[config.mk]
export PLATFORM = ihp-sg13g2
export DESIGN_NAME = avalon_counter_pio
export DESIGN_NICKNAME = d
export VERILOG_FILES = /design/src/rtl/counter_pkg.sv /design/src/rtl/counter_channel.sv /design/src/rtl/avalon_counter_pio.sv
export SDC_FILE = /design/constraint.sdc
export NUM_CORES = 1
export LEC_CHECK = 0
export BUFFER_PORTS_ARGS = -buffer_cell sg13g2_buf_2
export CELL_PAD_IN_SITES_DETAIL_PLACEMENT = 2
export CELL_PAD_IN_SITES_GLOBAL_PLACEMENT = 2
export CORE_AREA = 18 18 196 199
export DETAILED_ROUTE_END_ITERATION = 7
export DIE_AREA = 0 0 214 217
export GPL_TIMING_DRIVEN = 1
export HOLD_SLACK_MARGIN = 0.02
export PLACE_DENSITY = 0.87
export SETUP_SLACK_MARGIN = 0.5
export SYNTH_ARGS = -nofsm -noshare
export SYNTH_HDL_FRONTEND = slang
export SYNTH_HIERARCHICAL = 1
export SYNTH_SLANG_ARGS = --single-unit
[constraint.sdc]
create_clock -name clk -period 2.6 [get_ports clk]
set_input_delay 0.13 -clock clk [delete_from_list [all_inputs] [get_ports clk]]
set_output_delay 0.13 -clock clk [all_outputs]
set_load 0.02 [all_outputs]
[src/rtl/counter_pkg.sv]
// ============================================================================
//  Module   : counter_pkg
//  Purpose  : Register map, CTRL/STATUS bit positions and CTRL layout shared
//             by the Avalon counter PIO and its channels.
//  Revision : 1.0  initial release
// ============================================================================
`default_nettype none

package counter_pkg;

   localparam logic [1:0] c_reg_ctrl    = 2'd0;
   localparam logic [1:0] c_reg_value   = 2'd1;
   localparam logic [1:0] c_reg_compare = 2'd2;
   localparam logic [1:0] c_reg_status  = 2'd3;

   localparam int c_ctrl_en   = 0;
   localparam int c_ctrl_down = 1;
   localparam int c_ctrl_sat  = 2;

   localparam int c_status_match    = 0;
   localparam int c_status_irq_mask = 1;

   typedef struct packed {
      logic sat;
      logic down;
      logic en;
   } ctrl_t;

endpackage

`default_nettype wire

[src/rtl/counter_channel.sv]
// ============================================================================
//  Module   : counter_channel
//  Purpose  : One up/down counter with wrap/saturate, COMPARE and sticky MATCH.
//             IRQ_MASK exists only when AVALON_COUNTER_IRQ_EN is defined.
//  Revision : 1.0  initial release
// ============================================================================
`default_nettype none

module counter_channel
   import counter_pkg::*;
#(
   parameter int WIDTH = 8
) (
   input  logic             clk,
   input  logic             reset,
   input  logic             tick,
   input  logic             ctrl_we,
   input  logic             value_we,
   input  logic             compare_we,
   input  logic             status_we,
   input  logic [31:0]      wdata,
   output logic [2:0]       ctrl,
   output logic [WIDTH-1:0] value,
   output logic [WIDTH-1:0] compare,
   output logic             match
`ifdef AVALON_COUNTER_IRQ_EN
   ,
   output logic             irq_mask
`endif
);

   localparam logic [WIDTH-1:0] c_one = WIDTH'(1);

   ctrl_t            r_ctrl;
   logic [WIDTH-1:0] r_value;
   logic [WIDTH-1:0] r_compare;
   logic             r_match;
   logic [WIDTH-1:0] w_value_next;
   logic             w_step;
   logic             w_match_set;
   logic             w_unused_wdata;

   assign w_step = tick & r_ctrl.en;

   // A load beats a step; a saturating step at the rail leaves the value alone.
   always_comb begin
      w_value_next = r_value;
      if (value_we) begin
         w_value_next = wdata[WIDTH-1:0];
      end else if (w_step) begin
         if (r_ctrl.down) begin
            if (!(r_ctrl.sat && (r_value == '0))) w_value_next = r_value - c_one;
         end else begin
            if (!(r_ctrl.sat && (r_value == '1))) w_value_next = r_value + c_one;
         end
      end
   end

   assign w_match_set    = (value_we | w_step) && (w_value_next == r_compare);
   assign w_unused_wdata = ^wdata;

   always_ff @(posedge clk or posedge reset) begin
      if (reset) begin
         r_ctrl    <= '0;
         r_value   <= '0;
         r_compare <= '0;
         r_match   <= 1'b0;
      end else begin
         r_value <= w_value_next;
         if (ctrl_we) begin
            r_ctrl <= '{sat:  wdata[c_ctrl_sat],
                        down: wdata[c_ctrl_down],
                        en:   wdata[c_ctrl_en]};
         end
         if (compare_we) r_compare <= wdata[WIDTH-1:0];
         if (w_match_set) begin
            r_match <= 1'b1;
         end else if (status_we && wdata[c_status_match]) begin
            r_match <= 1'b0;
         end
      end
   end

`ifdef AVALON_COUNTER_IRQ_EN
   logic r_irq_mask;

   always_ff @(posedge clk or posedge reset) begin
      if (reset) begin
         r_irq_mask <= 1'b0;
      end else if (status_we) begin
         r_irq_mask <= wdata[c_status_irq_mask];
      end
   end

   assign irq_mask = r_irq_mask;
`endif

   assign ctrl    = {r_ctrl.sat, r_ctrl.down, r_ctrl.en};
   assign value   = r_value;
   assign compare = r_compare;
   assign match   = r_match;

endmodule

`default_nettype wire

[src/rtl/avalon_counter_pio.sv]
// ============================================================================
//  Module   : avalon_counter_pio
//  Purpose  : Avalon-MM slave with N_CH tick-driven counters; channel 0 drives
//             export_value. Define AVALON_COUNTER_IRQ_EN for IRQ_MASK and irq.
//  Revision : 1.0  initial release
// ============================================================================
`default_nettype none

module avalon_counter_pio
   import counter_pkg::*;
#(
   parameter  int N_CH  = 4,
   parameter  int WIDTH = 8,
   localparam int CH_AW = ($clog2(N_CH) > 1) ? $clog2(N_CH) : 1
) (
   input  logic               clk,
   input  logic               reset,
   input  logic [CH_AW+1:0]   address,
   input  logic               write,
   input  logic [31:0]        writedata,
   input  logic               read,
   output logic [31:0]        readdata,
   input  logic               tick,
   output logic [WIDTH-1:0]   export_value
`ifdef AVALON_COUNTER_IRQ_EN
   ,
   output logic               irq
`endif
);

   logic [CH_AW-1:0] w_ch;
   logic [1:0]       w_reg;
   logic [2:0]       w_ctrl    [N_CH];
   logic [WIDTH-1:0] w_value   [N_CH];
   logic [WIDTH-1:0] w_compare [N_CH];
   logic [N_CH-1:0]  w_match;
   logic [N_CH-1:0]  w_irq_mask;
   logic [31:0]      w_rdata;
   logic [31:0]      r_readdata;

   assign w_ch  = address[CH_AW+1:2];
   assign w_reg = address[1:0];

   generate
      for (genvar i = 0; i < N_CH; i++) begin : g_ch
         logic w_sel;
         assign w_sel = write && (w_ch == CH_AW'(i));

         counter_channel #(
            .WIDTH (WIDTH)
         ) u_channel (
            .clk        (clk),
            .reset      (reset),
            .tick       (tick),
            .ctrl_we    (w_sel && (w_reg == c_reg_ctrl)),
            .value_we   (w_sel && (w_reg == c_reg_value)),
            .compare_we (w_sel && (w_reg == c_reg_compare)),
            .status_we  (w_sel && (w_reg == c_reg_status)),
            .wdata      (writedata),
            .ctrl       (w_ctrl[i]),
            .value      (w_value[i]),
            .compare    (w_compare[i]),
            .match      (w_match[i])
`ifdef AVALON_COUNTER_IRQ_EN
            ,
            .irq_mask   (w_irq_mask[i])
`endif
         );
      end
   endgenerate

`ifndef AVALON_COUNTER_IRQ_EN
   assign w_irq_mask = '0;
`endif

   // Channel indices with no instance fall through to the zero default.
   always_comb begin
      w_rdata = '0;
      for (int i = 0; i < N_CH; i++) begin
         if (w_ch == CH_AW'(i)) begin
            case (w_reg)
               c_reg_ctrl:    w_rdata = {29'd0, w_ctrl[i]};
               c_reg_value:   w_rdata = 32'(w_value[i]);
               c_reg_compare: w_rdata = 32'(w_compare[i]);
               default:       w_rdata = {30'd0, w_irq_mask[i], w_match[i]};
            endcase
         end
      end
   end

   always_ff @(posedge clk or posedge reset) begin
      if (reset) begin
         r_readdata <= '0;
      end else if (read) begin
         r_readdata <= w_rdata;
      end
   end

   assign readdata     = r_readdata;
   assign export_value = w_value[0];

`ifdef AVALON_COUNTER_IRQ_EN
   logic r_irq;

   always_ff @(posedge clk or posedge reset) begin
      if (reset) begin
         r_irq <= 1'b0;
      end else begin
         r_irq <= |(w_match & w_irq_mask);
      end
   end

   assign irq = r_irq;
`endif

endmodule

`default_nettype wire
==> results_dict.tcl, run 1 <==
set metrics [dict create \
    wl_metal3_mm 15.0 \
    wl_metal2_mm 18.8 \
    insertion_delay_ns 0.30 \
    place_congestion 0.463 \
    cts_made_buffers 17 \
    internal-power_w 0.00420 \
    layout_commonest_cell "dfrbpq_1" \
    num_rows 47 \
    post-cts-setup-buffers 0 \
    final_cell_mix "88 x dfrbpq_1, 85 x buf_1, 78 x o21ai_1" \
    wl_mm 35.1 \
    relSlewSlack 0.835 \
    maxCapViolCount 0 \
    core_mm2 0.0316 \
    yosysSeqAreaShare 0.322 \
    portBuffers 32 \
    worstRegToRegCells 9 \
    synthTopCellsByArea "dfrbpq_1 32%, mux2_1 8.3%, o21ai_1 5.3%, buf_16 4.1%, nand2_1 3.9%" \
    n_fill_cell 2114 \
    dieArea_mm2 0.0464 \
    violations "fanout limit" \
    endpoint_kind "register" \
    hold_class "primary input to register" \
    grt_pass1_vias 7226 \
    p_leak_nw 1140 \
    ys_seq_elements 88 \
    grt.total_usage 0.100 \
    yosysTopAreaCell "dfrbpq_1" \
    grt_start_max_net_pins 17 \
    crit_type "primary input to register" \
    die_w_um 214 \
    seq_power_share 0.444 \
    antenna_left 0 \
    switchingPower_w 0.00209 \
    route.detailed.drc 0 \
    start_util 0.424 \
    cts-htree-levels 4 \
    crit_required_ns 2.75 \
    holdPathStages 3 \
    vdd_drop_max_v 0.00987 \
    vias 6874 \
    grt_pass1_wl_mm 53.4 \
    final-setup-viol-count 0 \
    critPathArrivalTime_ns 2.11 \
    nWellTaps 0 \
    total_power_w 0.00629 \
    ys_warn_count 7 \
    drt_iter0_drc 371 \
    layoutNonFillerInstCount 978 \
    die_height_um 217 \
    finClkSkew_ns 0.00590 \
    cts_buffer_depth 2 \
    syn2layout_area_growth_pct 4.89 \
    synthCells 884 \
    power_per_cell_area_mw_per_mm2 448 \
    slowest_stage "or4_1" \
    cpPeakStageDelay_ns 0.24 \
    swShare 0.332 \
    fin_nets 1013 \
    clkSlewWorstSetupHoldPaths_ns 0.03 \
    gr-total-overflow 0 \
    max_freq_mhz 511 \
    drv_slew 0 \
    rsz0062_at_grt "false" \
    wl_metal4_mm 1.35 \
    vias_per_cell 7.03 \
    path_cells "buf_2, buf_2, nor2b_1, nand2_1, nor2_1, buf_1, buf_1, a21oi_1, a21o_1, xor2_1, or4_1, o21ai_1" \
    cts_sinks 88 \
    setup_tns_ns 0 \
    synth.distinct_cells 39 \
    post_drt_wl_per_cell_um 35.9 \
    io_pins 81 \
    drive_gt1_frac 0.0859 \
    drt_pass1_iterations 4 \
    cp-start-kind "primary input" \
    syn_avg_cell_area_um2 15.1 \
    ys.flop_type "dfrbpq_1" \
    drv_fanout 1 \
    cts_tree "done" \
    status "finished, violations left" \
    register_area_mm2 0.00431 \
    tightest_slew_ns 0.414 \
    crit_path_max_fanout 8 \
    critPathTopFamily "simple AND/OR/NAND/NOR gates" \
    combPwrFrac 0.337 \
    cp.depth 12 \
    antennaDiodeCount 0 \
    crit_buf_inv 4 \
    min_period_over_period 0.753 \
    antenna_found_initial 0 \
    finalHoldViolCount 0 \
    synth_top_area_share 0.322 \
    multiInputGateArea_mm2 0.00755 \
    clockRootBuffer "buf_8" \
    period_minus_slack_ns 1.96 \
    placed_cells 952 \
    clockPowerShare 0.219 \
    detailed_place_hpwl_mm 27.1 \
    syn_area_mm2 0.0134 \
]
## per-layer routing
metal / track usage / vias to the layer above / share of wire
Metal3: 0.153 / 150 / 0.43
Metal2: 0.255 / 3357 / 0.53
Metal4: 0.00307 / 0 / 0.038
Metal5: 0 / - / 0
Metal1: - / 3367 / -
## state kept, by name, indices dropped and copies added (netlist names)
name,count
readdata,8
g_ch.u_channel/compare,32
g_ch.u_channel/value,32
g_ch.u_channel/ctrl,12
g_ch.u_channel/match,4
## kinds of logic (layout without fill, tap and decap cells)
family | count (synthesis) | count (layout) | share of synthesized area
xor+xnor | 44 | 44 | 0.0477
flops | 88 | 88 | 0.322
other cells | 1 | 24 | 0.000542
mux | 76 | 76 | 0.120
compound gates | 187 | 187 | 0.141
buf+inv | 124 | 195 | 0.114
simple gates | 364 | 364 | 0.255
## power groups by stage
stage          sequential, W  combinational [W]  clock (W)
2_1_floorplan        0.00267            0.00189          0
3_3_place_gp         0.00279            0.00200          0
3_5_place_dp         0.00281            0.00207          0
4_1_cts              0.00280            0.00211    0.00140
5_1_grt              0.00285            0.00235    0.00145
6_report             0.00280            0.00212    0.00138
## path summary, 6_finish.rpt
check | slack, ns | startpoint | endpoint
max | 0.64 | address[2] | g_ch[1].u_channel/match
min | 0.07 | writedata[1] | g_ch[3].u_channel/value[1]
max reg2reg | 0.71 | g_ch[1].u_channel/value[0] | g_ch[1].u_channel/match
min reg2reg | 0.30 | readdata[3] | readdata[3]
max in group asynchronous | 1.76 | reset | g_ch[0].u_channel/ctrl[1]
min in group asynchronous | 0.24 | reset | g_ch[0].u_channel/compare[7]
## cell type report
cell class	instances	area share
Clock buffer	17	0.0533
Inverter	50	0.0200
Tie cell	24	0.0124
Timing Repair Buffer	120	0.0670
Clock inverter	8	0.00310
Multi-Input combinational cell	671	0.537
Sequential cell	88	0.307
## Yosys cell counts, types with 19 or more instances
library cell,count
nand3_1,36
a21o_1,19
a22oi_1,33
o21ai_1,78
xor2_1,28
a21oi_1,45
dfrbpq_1,88
nand4_1,21
mux2_1,61
buf_1,37
nand2_1,72
inv_1,45
and2_1,29
nor2_1,63
nor3_1,40
## what timing repair did
item | in CTS | in global routing
endpoints found under the hold margin | 0 | 2
gates resized for setup | 0 | 0
hold buffers | 0 | 1
## per-stage QoR
stage / area (um^2) / worst slack [ns] / hold slack [ns] / util
floorplan: 13600 / 1.05 / 0.226 / -
global placement: 13200 / 0.560 / 0.288 / 0.420
detailed placement: 13200 / 0.476 / 0.290 / 0.420
CTS: 14000 / 0.689 / 0.0206 / 0.445
global route: 14000 / 0.556 / 0.0332 / 0.445
finish: 14000 / 0.642 / 0.0660 / 0.445
## tightest hold or removal path, stage by stage
cell and delay [ns]:
buf_2 0.08, nand2_1 0.05, nand2_1 0.06
(Power assumes the default switching activity.)
==> run 2: changes to the inputs <==
--- a/config.mk
+++ b/config.mk
@@ -8,12 +8,12 @@
 export BUFFER_PORTS_ARGS = -buffer_cell sg13g2_buf_2
 export CELL_PAD_IN_SITES_DETAIL_PLACEMENT = 2
 export CELL_PAD_IN_SITES_GLOBAL_PLACEMENT = 2
-export CORE_AREA = 18 18 196 199
+export CORE_AREA = 18 18 202 205
 export DETAILED_ROUTE_END_ITERATION = 7
-export DIE_AREA = 0 0 214 217
+export DIE_AREA = 0 0 220 223
 export GPL_TIMING_DRIVEN = 1
 export HOLD_SLACK_MARGIN = 0.02
-export PLACE_DENSITY = 0.87
+export PLACE_DENSITY = 0.82
 export SETUP_SLACK_MARGIN = 0.5
 export SYNTH_ARGS = -nofsm -noshare
 export SYNTH_HDL_FRONTEND = slang
==> constraint.sdc (replaced) <==
create_clock -name clk -period 2.1 [get_ports clk]
set_input_delay 0.105 -clock clk [delete_from_list [all_inputs] [get_ports clk]]
set_output_delay 0.105 -clock clk [all_outputs]
set_load 0.02 [all_outputs]
==> run 2 against run 1 <==
Compared with the run above:
- hold slack worse by 0.0096 ns
- power up 33%
- sequential power increased by 26%
- register-to-register slack got worse by 0.27 ns
- the flow still finishes with violations (fanout limit)
- largest power group unchanged
- worst setup slack lost 0.21 ns
==> results_dict.tcl, run 2 (synthesized netlist as in run 1, its figures left out) <==
set metrics [dict create \
    power_per_cell_area_mw_per_mm2 550 \
    grt_pass1_wl_mm 53.7 \
    layout_commonest_cell "buf_1" \
    wl_metal4_mm 1.04 \
    place_ws_ns 0.142 \
    min_period_over_period 0.793 \
    period_minus_slack_ns 1.66 \
    wl_mm 37.7 \
    gr-total-overflow 0 \
    crit_required_ns 2.27 \
    finClkSkew_ns 0.00856 \
    endpoint_kind "register" \
    die_height_um 223 \
    io_pins 81 \
    clkSlewWorstSetupHoldPaths_ns 0.03 \
    postLayoutCoreUtil 0.450 \
    setup_tns_ns 0 \
    nWellTaps 0 \
    num_rows 49 \
    cts_sinks 88 \
    final-setup-viol-count 0 \
    post_drt_wl_per_cell_um 34.9 \
    cts_tree "done" \
    core_mm2 0.0340 \
    tightest_slew_ns 0.409 \
    drv_fanout 1 \
    layout_setup_ws_ns 0.435 \
    drv_slew 0 \
    maxCapViolCount 0 \
    fin_nets 1115 \
    vias_per_cell 6.80 \
    wl_metal2_mm 21.1 \
    insertion_delay_ns 0.30 \
    relSlewSlack 0.837 \
    clockRootBuffer "buf_8" \
    start_util 0.394 \
    place_congestion 0.468 \
    wl_metal3_mm 15.6 \
    vdd_drop_max_v 0.0108 \
    crit_path_max_fanout 4 \
    cp-start-kind "register" \
    die_w_um 220 \
    cts_buffer_depth 2 \
    drive_gt1_frac 0.169 \
    syn2layout_area_growth_pct 14.0 \
    portBuffers 32 \
    rsz0062_at_grt "true" \
    detailed_place_hpwl_mm 27.1 \
    grt_start_max_net_pins 17 \
    route.detailed.drc 0 \
    antenna_found_initial 0 \
    max_freq_mhz 601 \
    dieArea_mm2 0.0491 \
    antennaDiodeCount 0 \
    finalHoldViolCount 0 \
    antenna_left 0 \
    status "finished, violations left" \
    cts_made_buffers 17 \
    grt_pass1_vias 7322 \
    drt_pass1_iterations 4 \
    grt.total_usage 0.0965 \
    crit_type "register to register" \
    final_cell_mix "150 x buf_1, 78 x o21ai_1, 69 x nand2_1" \
    drt_iter0_drc 370 \
    cts-htree-levels 4 \
    violations "fanout limit" \
    hold_class "primary input to register" \
    critPathArrivalTime_ns 1.84 \
    vias 7348 \
    p_leak_nw 1230 \
]
-- run 2: changes by cell type in the layout (fill, tap and decap cells not counted), sizes merged --
cell,before,now
buf,136,235
dlygate4sd3,1,4
-- run 2: layout make-up --
class / instances / area [um^2]
Sequential cell: 88 / 4370
Clock buffer: 17 / 749
Fill cell: 2259 / 18700
Inverter: 50 / 281
Multi-Input combinational cell: 671 / 7690
Clock inverter: 8 / 43.5
Tie cell: 24 / 174
Timing Repair Buffer: 222 / 1960
-- run 2: what timing repair did --
action / 4_1_cts / 5_1_grt
pin swaps: 10 / 52
resized for setup: 32 / 74
setup buffers: 22 / 68
hold endpoints to repair: 6 / 1
hold buffers: 3 / 1
setup endpoints to repair: 4 / 5
-- run 2: layer usage --
layer,GRT usage,part of all wire,vias to the layer above
Metal3,0.146,0.41,142
Metal2,0.252,0.56,3632
Metal4,0.00137,0.027,3
Metal5,0,0.0011,-
Metal1,-,-,3571
-- run 2: final timing paths --
kind	startpoint	endpoint	slack, ns	cells past startpoint
worst max-delay path	g_ch[1].u_channel/value[4]	g_ch[1].u_channel/match	0.44	9
worst min-delay path	writedata[6]	g_ch[0].u_channel/value[6]	0.06	3
max in group asynchronous	reset	g_ch[3].u_channel/value[4]	1.42	4
worst max register to register	g_ch[1].u_channel/value[4]	g_ch[1].u_channel/match	0.44	9
worst min register to register	g_ch[2].u_channel/match	g_ch[2].u_channel/match	0.30	2
min in group asynchronous	reset	g_ch[0].u_channel/compare[6]	0.23	2
-- run 2: through the flow --
step	cells	total power, W	hold WS [ns]	cell area (um^2)
after floorplan	907	0.00565	0.201	13600
after global placement	961	0.00596	0.286	13300
after detailed placement	961	0.00606	0.291	13300
after CTS	1011	0.00792	0.0284	14400
after global routing	1080	0.00881	0.0511	15300
final	1080	0.00839	0.0564	15300
-- run 2: where the power goes --
part	switching [W]	internal [W]
clock network	0.000560	0.00115
logic	0.00168	0.00146
registers	0.000551	0.00298
total	0.00279	0.00560
-- run 2: critical path: stages, from the launching register on --
cell and delay (ns):
dfrbpq_1 0.26, nand4_1 0.19, buf_1 0.14, nor3_1 0.16, nor2_1 0.14, nand4_1 0.07, a21o_1 0.16, xor2_1 0.09
or4_1 0.21, o21ai_1 0.11
==> run 3: changes to the inputs <==
==> constraint.sdc (replaced) <==
create_clock -name clk -period 1.6 [get_ports clk]
set_input_delay 0.08 -clock clk [delete_from_list [all_inputs] [get_ports clk]]
set_output_delay 0.08 -clock clk [all_outputs]
set_load 0.02 [all_outputs]
==> run 3 against run 2 <==
Compared with the run above:
- the flow finishes with violations (fanout limit, setup timing)
- via count increased by 8.5%
- critical path depth decreased by 1
- hold slack got worse by 0.012 ns
- routed wire length increased by 17%
- non-clock buffer count increased by 80
- count of clock-buffer cells in the layout increased by 7
- combinational power increased by 55%
- cell count increased by 8.1%
- global-route usage increased by 1.4 points
- core utilization increased by 2.7 points
- clock skew decreased by 0.0026 ns
- flip-flop and latch count unchanged
- largest power group is now combinational cells
==> results_dict.tcl, run 3 (synthesized netlist as in run 1, its figures left out) <==
set metrics [dict create \
    drv_fanout 1 \
    start_util 0.394 \
    clkSlewWorstSetupHoldPaths_ns 0.03 \
    io_pins 81 \
    layout_commonest_cell "buf_1" \
    register_area_mm2 0.00437 \
    crit_top_cell "or4_1" \
    relSlewSlack 0.808 \
    critPathArrivalTime_ns 1.79 \
    grt_start_max_net_pins 17 \
    max_freq_mhz 613 \
    post_drt_wl_per_cell_um 37.7 \
    portBuffers 32 \
    min_period_over_period 1.02 \
    r2r_start "g_ch[0].u_channel/value[0]" \
    num_rows 49 \
    maxCapViolCount 0 \
    endpoint_kind "register" \
    cts_made_buffers 17 \
    use_metal3 0.159 \
    wl_metal4_mm 2.02 \
    holdPathStages 3 \
    grt_pass1_vias 7976 \
    finClkSkew_ns 0.00594 \
    grt.total_usage 0.111 \
    vias 7973 \
    cts_tree "done" \
    cts_sinks 88 \
    path_cells "nor3_2, and3_1, mux2_2, or3_1, nand4_1, or4_1, or4_1, o21ai_1" \
    worstRegToRegCells 8 \
    die_w_um 220 \
    multiInputGateArea_mm2 0.00786 \
    cp-start-kind "register" \
    rrSetupSlack_ns -0.03 \
    power_per_cell_area_mw_per_mm2 731 \
    slowest_stage "or4_1" \
    top_usage_layer "Metal2" \
    n_fill_cell 2271 \
    detailed_place_hpwl_mm 28.9 \
    place_congestion 0.472 \
    dieArea_mm2 0.0491 \
    holdWs_ns 0.0447 \
    crit_required_ns 1.76 \
    insertion_delay_ns 0.31 \
    postLayoutCoreUtil 0.476 \
    route.detailed.drc 0 \
    wl_metal2_mm 24.9 \
    violations "fanout limit, setup timing" \
    reg2reg_to "g_ch[0].u_channel/match" \
    nWellTaps 0 \
    cpPeakStageDelay_ns 0.23 \
    final-setup-viol-count 2 \
    syn2layout_area_growth_pct 20.7 \
    fin_nets 1195 \
    cts_buffer_depth 2 \
    grt_use_metal2 0.295 \
    crit_path_max_fanout 5 \
    worstHoldEndpoint "g_ch[1].u_channel/value[3]" \
    period_minus_slack_ns 1.63 \
    cts-htree-levels 4 \
    status "finished, violations left" \
    rsz0062_at_grt "true" \
    drv_slew 0 \
    p_leak_nw 1180 \
    finalHoldViolCount 0 \
    hold_class "primary input to register" \
    wl_mm 44.0 \
    tightest_slew_ns 0.482 \
    grt_pass1_wl_mm 61.4 \
    gr-usage-metal4 0.00648 \
    final_cell_mix "222 x buf_1, 78 x o21ai_1, 62 x nand2_1" \
    hp-start "writedata[3]" \
    vdd_drop_max_v 0.00774 \
    gr-total-overflow 0 \
    layout_setup_ws_ns -0.0315 \
    clockRootBuffer "buf_8" \
    wl_metal3_mm 17.1 \
    drt_iter0_drc 533 \
    antennaDiodeCount 0 \
    antenna_found_initial 0 \
    drt_pass1_iterations 5 \
    crit_type "register to register" \
    vias_per_cell 6.83 \
    die_height_um 223 \
    drive_gt1_frac 0.202 \
    core_mm2 0.0340 \
    antenna_left 0 \
]
run 3: cell types whose count changed in the layout (fill, tap and decap cells not counted), sizes merged:
cell and change:
dlygate4sd3 -3, buf +90
run 3: worst max path at each step:
stage / startpoint / to / slack [ns] / cells after the start
6_report: g_ch[0].u_channel/value[0] / g_ch[0].u_channel/match / -0.03 / 8
5_1_grt: g_ch[1].u_channel/value[5] / g_ch[1].u_channel/match / -0.15 / 9
4_1_cts: g_ch[0].u_channel/value[1] / g_ch[0].u_channel/match / 0.03 / 8
3_5_place_dp: address[1] / g_ch[3].u_channel/match / -0.04 / 10
3_3_place_gp: address[1] / g_ch[3].u_channel/match / 0.03 / 10
2_1_floorplan: g_ch[0].u_channel/value[2] / g_ch[0].u_channel/match / 0.21 / 9
run 3: where the power goes:
| group | internal, W | switching (W) |
|---|---|---|
| logic | 0.00223 | 0.00264 |
| clock network | 0.00156 | 0.000805 |
| registers | 0.00392 | 0.000651 |
| total | 0.00771 | 0.00410 |
run 3: stage by stage:
step	power, W	TNS [ns]	area (um^2)	cells	worst slack, ns
detailed placement	0.00819	-0.0489	13800	1020	-0.0378
CTS	0.0111	0	15500	1123	0.0329
finish	0.0118	-0.0534	16200	1167	-0.0315
global placement	0.00801	0	13800	1020	0.0260
floorplan	0.00748	0	13700	907	0.208
global route	0.0124	-0.334	16200	1167	-0.151
run 3: cell type report:
| type | instances | area share |
|---|---|---|
| sequential | 88 | 0.270 |
| clock buffer | 24 | 0.0495 |
| tie | 24 | 0.0108 |
| multi-input combinational | 671 | 0.486 |
| clock inverter | 8 | 0.00269 |
| inverter | 50 | 0.0177 |
| timing repair buffer | 302 | 0.163 |
run 3: routing by layer:
layer | part of all wire | vias up
Metal2 | 0.57 | 3997
Metal3 | 0.39 | 236
Metal5 | 0 | -
Metal1 | - | 3740
Metal4 | 0.046 | 0
run 3: what timing repair did:
item                                   in CTS  in global routing
hold buffers                                1                  0
endpoints found under the hold margin       2                  0
setup endpoints to repair                  32                 38
gates resized for setup                    67                 68
gates cloned                                0                  0
setup buffers                              70                 44
pin swaps                                  42                 76
run 3: critical path, delay by kind of cell, from the launching register on:
kind            cells  cell delay, ns
simple gates        6            1.01
compound gates      1            0.13
flops               1            0.22
mux                 1            0.13
